## src/rtl/leb128_reader_pkg.sv

```systemverilog
// Shared definitions for the LEB128 reader.
//   - Error codes reported on error_code.
//   - Maximum encoded length of a 32-bit LEB128 value.
//   - FSM state encoding.
package leb128_reader_pkg;

    localparam logic [1:0] LEB_ERR_NONE     = 2'd0;
    localparam logic [1:0] LEB_ERR_TIMEOUT  = 2'd1;
    localparam logic [1:0] LEB_ERR_TOO_LONG = 2'd2;
    localparam logic [1:0] LEB_ERR_OVERFLOW = 2'd3;

    localparam int LEB_MAX_BYTES = 5;

    typedef enum logic [1:0] {
        ST_IDLE,
        ST_REQ,
        ST_DONE
    } leb_state_t;

endpackage

```

## src/rtl/leb128_reader.sv

```systemverilog
// LEB128 reader: fetches one uleb32/sleb32 value from a byte-wide ROM port
// and reports the decoded value, its encoded length and the next address.
//
// Ports:
//   clk, rst        clock, synchronous active-high reset
//   start           one-cycle decode request (sampled only when idle)
//   start_addr      address of the first encoded byte
//   signed_mode     0 = uleb32, 1 = sleb32 (sampled with start)
//   busy            decode in progress
//   done / error    one-cycle completion / abort pulses
//   error_code      0 none, 1 timeout, 2 too long, 3 overflow
//   value, length   decoded value and bytes consumed
//   next_addr       start_addr + length
//   rom_addr, rom_read_en, rom_data, rom_ready   ROM read handshake
module leb128_reader
    import leb128_reader_pkg::*;
#(
    parameter int TIMEOUT = 64
) (
    input  logic        clk,
    input  logic        rst,
    input  logic        start,
    input  logic [31:0] start_addr,
    input  logic        signed_mode,
    output logic        busy,
    output logic        done,
    output logic        error,
    output logic [1:0]  error_code,
    output logic [31:0] value,
    output logic [2:0]  length,
    output logic [31:0] next_addr,
    output logic [31:0] rom_addr,
    output logic        rom_read_en,
    input  logic [7:0]  rom_data,
    input  logic        rom_ready
);

    localparam int TW = $clog2(TIMEOUT + 1);

    leb_state_t  state_reg, state_next;
    logic [31:0] base_reg, base_next;
    logic        signed_reg, signed_next;
    logic        fail_reg, fail_next;
    logic [TW-1:0] timer_reg, timer_next;
    logic        busy_reg, busy_next;
    logic        done_reg, done_next;
    logic        error_reg, error_next;
    logic [1:0]  error_code_reg, error_code_next;
    logic [31:0] value_reg, value_next;
    logic [2:0]  length_reg, length_next;
    logic [31:0] next_addr_reg, next_addr_next;
    logic [31:0] rom_addr_reg, rom_addr_next;
    logic        rom_read_en_reg, rom_read_en_next;

    // Datapath for the byte being captured (n = length_reg).
    logic [4:0]  shamt;
    logic [4:0]  sign_pos;
    logic [31:0] merged;
    logic [31:0] ext_mask;
    logic        last_slot;
    logic        byte5_bad;

    always_comb begin
        shamt     = 5'(length_reg) * 5'd7;
        sign_pos  = shamt + 5'd6;
        // Shifting into 32 bits drops payload bits above bit 31 of byte 5.
        merged    = value_reg | (32'(rom_data[6:0]) << shamt);
        ext_mask  = 32'hFFFF_FFFF << (sign_pos + 5'd1);
        last_slot = (length_reg == 3'(LEB_MAX_BYTES - 1));
        // Byte 5 carries bits 28..34; bits 32..34 must be zero (unsigned)
        // or copies of bit 31 (signed) for the value to fit in 32 bits.
        byte5_bad = signed_reg ? (rom_data[6:4] != {3{rom_data[3]}})
                               : (rom_data[6:4] != 3'b000);
    end

    always_comb begin
        state_next       = state_reg;
        base_next        = base_reg;
        signed_next      = signed_reg;
        fail_next        = fail_reg;
        timer_next       = timer_reg;
        busy_next        = busy_reg;
        done_next        = 1'b0;
        error_next       = 1'b0;
        error_code_next  = error_code_reg;
        value_next       = value_reg;
        length_next      = length_reg;
        next_addr_next   = next_addr_reg;
        rom_addr_next    = rom_addr_reg;
        rom_read_en_next = rom_read_en_reg;

        case (state_reg)
            ST_IDLE: begin
                if (start) begin
                    base_next        = start_addr;
                    signed_next      = signed_mode;
                    fail_next        = 1'b0;
                    timer_next       = '0;
                    busy_next        = 1'b1;
                    error_code_next  = LEB_ERR_NONE;
                    value_next       = '0;
                    length_next      = '0;
                    rom_addr_next    = start_addr;
                    rom_read_en_next = 1'b1;
                    state_next       = ST_REQ;
                end
            end

            ST_REQ: begin
                if (rom_ready) begin
                    value_next    = merged;
                    length_next   = length_reg + 3'd1;
                    rom_addr_next = rom_addr_reg + 32'd1;
                    timer_next    = '0;
                    if (rom_data[7]) begin
                        if (last_slot) begin
                            fail_next        = 1'b1;
                            error_code_next  = LEB_ERR_TOO_LONG;
                            rom_read_en_next = 1'b0;
                            state_next       = ST_DONE;
                        end
                        // Otherwise keep requesting: the new address is the
                        // next request.
                    end else begin
                        // Drop the request now so the incremented address is
                        // never presented as a live read.
                        rom_read_en_next = 1'b0;
                        next_addr_next   = base_reg + 32'(length_reg) + 32'd1;
                        state_next       = ST_DONE;
                        if (last_slot) begin
                            if (byte5_bad) begin
                                fail_next       = 1'b1;
                                error_code_next = LEB_ERR_OVERFLOW;
                            end
                        end else if (signed_reg && merged[sign_pos]) begin
                            value_next = merged | ext_mask;
                        end
                    end
                end else if (timer_reg == TW'(TIMEOUT - 1)) begin
                    fail_next        = 1'b1;
                    error_code_next  = LEB_ERR_TIMEOUT;
                    rom_read_en_next = 1'b0;
                    state_next       = ST_DONE;
                end else begin
                    timer_next = timer_reg + TW'(1);
                end
            end

            ST_DONE: begin
                busy_next        = 1'b0;
                rom_read_en_next = 1'b0;
                done_next        = !fail_reg;
                error_next       = fail_reg;
                state_next       = ST_IDLE;
            end

            default: state_next = ST_IDLE;
        endcase
    end

    always_ff @(posedge clk) begin
        if (rst) begin
            state_reg       <= ST_IDLE;
            base_reg        <= '0;
            signed_reg      <= 1'b0;
            fail_reg        <= 1'b0;
            timer_reg       <= '0;
            busy_reg        <= 1'b0;
            done_reg        <= 1'b0;
            error_reg       <= 1'b0;
            error_code_reg  <= LEB_ERR_NONE;
            value_reg       <= '0;
            length_reg      <= '0;
            next_addr_reg   <= '0;
            rom_addr_reg    <= '0;
            rom_read_en_reg <= 1'b0;
        end else begin
            state_reg       <= state_next;
            base_reg        <= base_next;
            signed_reg      <= signed_next;
            fail_reg        <= fail_next;
            timer_reg       <= timer_next;
            busy_reg        <= busy_next;
            done_reg        <= done_next;
            error_reg       <= error_next;
            error_code_reg  <= error_code_next;
            value_reg       <= value_next;
            length_reg      <= length_next;
            next_addr_reg   <= next_addr_next;
            rom_addr_reg    <= rom_addr_next;
            rom_read_en_reg <= rom_read_en_next;
        end
    end

    assign busy        = busy_reg;
    assign done        = done_reg;
    assign error       = error_reg;
    assign error_code  = error_code_reg;
    assign value       = value_reg;
    assign length      = length_reg;
    assign next_addr   = next_addr_reg;
    assign rom_addr    = rom_addr_reg;
    assign rom_read_en = rom_read_en_reg;

endmodule

```

## config.mk

```make
export PLATFORM = ihp-sg13g2
export DESIGN_NAME = leb128_reader
export DESIGN_NICKNAME = d
export VERILOG_FILES = /design/src/rtl/leb128_reader_pkg.sv /design/src/rtl/leb128_reader.sv
export SDC_FILE = /design/constraint.sdc
export NUM_CORES = 1
export LEC_CHECK = 0
export BUFFER_PORTS_ARGS = -buffer_cell sg13g2_buf_2
export CORE_ASPECT_RATIO = 1.4
export CORE_MARGIN = 17
export CORE_UTILIZATION = 57
export DETAILED_ROUTE_END_ITERATION = 8
export GPL_TIMING_DRIVEN = 1
export HOLD_SLACK_MARGIN = 0.05
export PLACE_DENSITY = 0.86
export SLEW_MARGIN = 30
export SYNTH_ARGS = -nofsm -noshare
export SYNTH_HDL_FRONTEND = slang
export SYNTH_SLANG_ARGS = --single-unit
```

## constraint.sdc

```tcl
create_clock -name clk -period 1.8 [get_ports clk]
set_input_delay 0.09 -clock clk [delete_from_list [all_inputs] [get_ports clk]]
set_output_delay 0.09 -clock clk [all_outputs]
set_load 0.02 [all_outputs]
```

==> impl_metrics.tcl, run 1 <==
set metrics [dict create \
    gp_congestion 0.531 \
    n_antenna_cell 0 \
    die_w_um 172 \
    via_per_inst 6.28 \
    hold_viol_final 0 \
    setup_ws_ps 144 \
    violations "fanout limit" \
    hp-class "in -> reg" \
    power_leakage_nw 531 \
    drc 0 \
    numCtsBuffers 49 \
    fin_nets 1419 \
    worstPathMaxFanout 8 \
    cts_tree "built" \
    fmax_ghz 0.604 \
    metal2Wirelength_um 20300 \
    rrSetupSlack_ps 140 \
    grt-ovfl-total 0 \
    fanout_violations 1 \
    cp_slowest_cell "nand3_1" \
    vias 8688 \
    endpoint_kind "flip-flop" \
    rsz0062_at_grt "no" \
    seq_area_mm2 0.00725 \
    post-dp-hpwl_um 27700 \
    p_per_area_mw_per_mm2 472 \
    syn_to_final_growth_pct 29.6 \
    cp_data_arrival_time_ps 1870 \
    relSlewSlack_pct 86.6 \
    num-fill-cells 1110 \
    cts-root-buf "buf_8" \
    fp.coreArea_mm2 0.0260 \
    grt_pass1_vias 8224 \
    synth_cell_types 34 \
    grt_max_degree 17 \
    syn-instance-count 984 \
    antenna_found_initial 0 \
    drt-pass1-iter-count 5 \
    seq_area_frac_synth_pct 47.6 \
    tightest_slew_ps 337 \
    critPathKind "reg -> reg" \
    layout_commonest_cell "buf_2" \
    status "complete, but fails checks" \
    io_buffers 149 \
    ir_drop_v 0.0110 \
    layout_common_cells "buf_2 (157), a21oi_1 (151), dfrbpq_1 (148), tiehi (148), nand2_1 (128)" \
    critical_path.cell_chain "nor2_2, a21oi_1, nand3_1, nor3_2, nand2b_1, a221oi_1" \
    postSynthAreaPerCell_um2 15.5 \
    grt_pass1_wl_um 57300 \
    cts.clk_slew.worst_paths_ps 30 \
    wl_per_cell_um 26.9 \
    synth_xor_area_share_pct 3.24 \
    initialDrtViolationCount 1008 \
    muxShareOfSynthArea_pct 2.79 \
    wl_um 37200 \
    nWellTaps 0 \
    cts_sinks 148 \
    clock_latency_ps 370 \
    ant_nets 0 \
    start_kind "flip-flop" \
    metal3_length_um 13200 \
    pre_cts_slack_ps 217 \
    std_cell_rows 50 \
    grt_usage_pct 12.6 \
    synth-compound-area-share_pct 18.0 \
    clock_path_buffers 3 \
    cap_violations 0 \
    yosys_register_bits 148 \
    period_share_pct 92.0 \
    drive_gt1_share_pct 15.5 \
    cpPeakStageDelay_ps 290 \
    ys_warn_count 1 \
    wl_metal4_um 3680 \
    h-tree-depth 5 \
    synth_comb_area_leader "simple AND/OR/NAND/NOR gates" \
    multi_input_area_mm2 0.00698 \
    die_height_um 227 \
    tns_ps 0 \
    fp.dieArea_mm2 0.0391 \
    start_util_pct 58.5 \
    skew_ps 9.89 \
    syn_area_mm2 0.0152 \
    yosys.area_share.simple_pct 21.8 \
    period_needed_ps 1660 \
    cp.required_ps 2020 \
    ios 150 \
    drv_slew 0 \
    power_mw 9.31 \
    setup_violations 0 \
]
==> cells in the mapped netlist (all sizes together) <==
master    n  share of area [%]
nand4    16                1.1
or2      11               0.66
mux4      4                1.0
xor2     14                1.3
a22oi    24                1.7
nand3    32                1.9
a21oi   152                9.1
and2     23                1.4
nor3     39                2.4
buf      98                5.8
nor2     67                3.3
tiehi     1              0.048
nand3b    1              0.083
a21o     10               0.83
nand2b   16               0.95
and4     11                1.0
nand2   128                6.1
dfrbpq  148                 48
and3      9               0.75
mux2     15                1.8
nor2b    12               0.72
a221oi   20                1.9
or3       5               0.42
inv      21               0.75
nor4     13                1.0
o21ai    74                4.4
xnor2    20                1.9
==> where the power goes <==
part,switching (mW),internal (mW),total (mW)
sequential,0.0987,4.64,4.74
clock,1.17,2.65,3.83
combinational,0.459,0.286,0.745
total,1.73,7.58,9.31
==> timing repair <==
item	in CTS	in global routing
hold endpoints to repair	72	1
hold buffers	37	1
endpoints found under the setup margin	0	1
resized for setup	0	0
setup buffers	0	3
==> final timing paths <==
kind | endpoint | from | cells after the start
max | value[29] | length[0] | 6
max reg2reg | value[29] | length[0] | 6
min | error_code[0] | rom_data[7] | 4
min reg2reg | done | fail_reg | 1
==> through the flow <==
stage | cells | cell area, µm² | hold WS, ps | utilization [%]
after floorplan | 1131 | 16300 | 196 | -
after global placement | 1282 | 17500 | 250 | 67.2
after detailed placement | 1282 | 17500 | 257 | 67.2
after CTS | 1380 | 19700 | 51.6 | 75.6
after global routing | 1384 | 19700 | 84.6 | 75.8
final | 1384 | 19700 | 67.3 | 75.8
==> layer usage <==
layer / track usage, % / up-vias / part of all wire (%)
Metal5: 0 / - / 0.038
Metal4: 1.28 / 4 / 9.9
Metal3: 15.6 / 518 / 36
Metal1: - / 4218 / -
Metal2: 35.8 / 3948 / 55
==> critical path, delay by kind of cell (launching register included) <==
family / cells / cell delay [ps]
flip-flops: 1 / 260
AND/OR/NAND/NOR: 4 / 840
AO/OA/AOI/OAI: 2 / 400
==> kinds of logic after synthesis <==
family,Yosys count
AND/OR/NAND/NOR,383
AO/OA/AOI/OAI,280
multiplexers,19
other,1
flip-flops,148
XOR/XNOR,34
buffers and inverters,119
==> layout make-up <==
type,instances,share of cell area (%)
timing repair buffer,290,13.9
tie,148,5.45
clock buffer,49,7.63
clock inverter,12,0.331
sequential,148,36.8
inverter,21,0.579
multi-input combinational,716,35.4
Power figures use the tool's default switching activity.
==> inputs of run 2 (changes only) <==
Settings changed: CORE_UTILIZATION 57 to 50, PLACE_DENSITY 0.86 to 0.77.
==> impl_metrics.tcl, run 2 (same netlist as run 1, synthesis figures left out) <==
set metrics [dict create \
    dp_cells 1286 \
    p_sw_share_pct 18.4 \
    h-tree-depth 5 \
    layout_common_cells "buf_2 (158), a21oi_1 (151), dfrbpq_1 (148), tiehi (148), nand2_1 (128)" \
    layout_commonest_cell "buf_2" \
    share_seq_of_total_power_pct 51.0 \
    crit_cells 8 \
    cts.clk_slew.worst_paths_ps 30 \
    tns_ps 0 \
    fp.dieArea_mm2 0.0436 \
    pre_cts_slack_ps 171 \
    grt_usage_pct 11.0 \
    clock_latency_ps 370 \
    hold_viol_final 0 \
    start_kind "flip-flop" \
    grt-ovfl-total 0 \
    grt_pass1_vias 8009 \
    skew_ps 5.27 \
    fp.coreArea_mm2 0.0300 \
    post-cts-setup-buffers 0 \
    cpLargestDelayFamily "simple AND/OR/NAND/NOR gates" \
    wl_um 35700 \
    p_per_area_mw_per_mm2 470 \
    power.switching_mw 1.71 \
    die_height_um 240 \
    io_buffers 149 \
    period_needed_ps 1670 \
    cts_sinks 148 \
    drt-pass1-iter-count 5 \
    drive_gt1_share_pct 15.8 \
    grt_max_degree 17 \
    syn_to_final_growth_pct 29.8 \
    rsz0062_at_grt "no" \
    ios 150 \
    fmax_ghz 0.597 \
    std_cell_rows 54 \
    critPathKind "reg -> reg" \
    cap_violations 0 \
    power_leakage_nw 757 \
    worstPathMaxFanout 8 \
    cp_data_arrival_time_ps 1890 \
    relSlewSlack_pct 86.1 \
    wl_per_cell_um 25.8 \
    die_w_um 181 \
    antenna_found_initial 0 \
    via_per_inst 5.96 \
    status "complete, but fails checks" \
    path_buf_inv 2 \
    ant_nets 0 \
    setup_ws_ps 126 \
    start_util_pct 50.8 \
    post-dp-hpwl_um 27900 \
    initialDrtViolationCount 782 \
    ff2ff_path_depth 8 \
    fanout_violations 1 \
    endpoint_kind "flip-flop" \
    vias 8242 \
    drv_slew 0 \
    cts_tree "built" \
    tightest_slew_ps 348 \
    grt_pass1_wl_um 55300 \
    nWellTaps 0 \
    period_share_pct 93.0 \
    gp_congestion 0.532 \
    power_mw 9.29 \
    numCtsBuffers 49 \
    p_comb_share_pct 7.9 \
    critical_path.cell_chain "buf_2, buf_1, mux2_1, or3_1, nand3_1, nor3_1, nand2_1, a221oi_1" \
    setup_violations 0 \
    clock_power_share_pct 41.1 \
    drc 0 \
    cts-root-buf "buf_8" \
    hold_depth 4 \
    cpPeakStageDelay_ps 260 \
    cp_slowest_cell "nor3_1" \
    layout.cells.non_filler 1384 \
    hp-class "in -> reg" \
    fin_nets 1419 \
    cp.required_ps 2020 \
    ir_drop_v 0.0111 \
    internal_power_mw 7.58 \
    n_antenna_cell 0 \
    violations "fanout limit" \
    clock_path_buffers 3 \
]
## run 2: tightest hold or removal path, stage by stage
cell	delay [ps]
buf_2	120
a21oi_1	90
nand2_1	40
a21oi_1	50
## run 2: worst paths after layout
check,start,end,slack (ps)
max reg2reg,length[2],value[12],130
max,length[2],value[12],130
min reg2reg,fail_reg,done,260
min,rom_data[7],error_code[0],70
## run 2: power groups by stage
stage | clock network, mW | registers (mW) | logic, mW
2_1_floorplan | 0 | 4.79 | 0.401
4_1_cts | 3.85 | 4.73 | 0.729
5_1_grt | 4.00 | 4.75 | 0.816
3_5_place_dp | 0 | 4.77 | 0.676
6_report | 3.81 | 4.74 | 0.736
3_3_place_gp | 0 | 4.76 | 0.670
## run 2: layer usage
layer | wire (µm) | track usage [%] | part of all wire, %
Metal2 | 19800 | 31.4 | 55
Metal3 | 13500 | 14.2 | 38
Metal4 | 2450 | 0.608 | 6.9
Metal5 | 28 | 0 | 0.078
## run 2: metrics by stage
stage / util, % / area [µm²] / hold WS, ps
after detailed placement: 58.7 / 17600 / 263
after floorplan: - / 16300 / 196
after global placement: 58.7 / 17600 / 256
after global routing: 65.9 / 19800 / 63.9
final: 65.9 / 19800 / 72.3
after CTS: 65.9 / 19800 / 52.1
## run 2: final cells by class
type,instances,area [µm²]
Inverter,21,114
Timing Repair Buffer,290,2770
Tie cell,148,1070
Sequential cell,148,7250
Multi-Input combinational cell,716,6980
Fill cell,1534,10200
Clock inverter,12,65.3
Clock buffer,49,1500
## run 2: timing repair
| item | in CTS | in global routing |
|---|---|---|
| hold buffers | 37 | 0 |
| resized for setup | 0 | 1 |
| setup endpoints to repair | 0 | 1 |
| hold endpoints to repair | 72 | 0 |
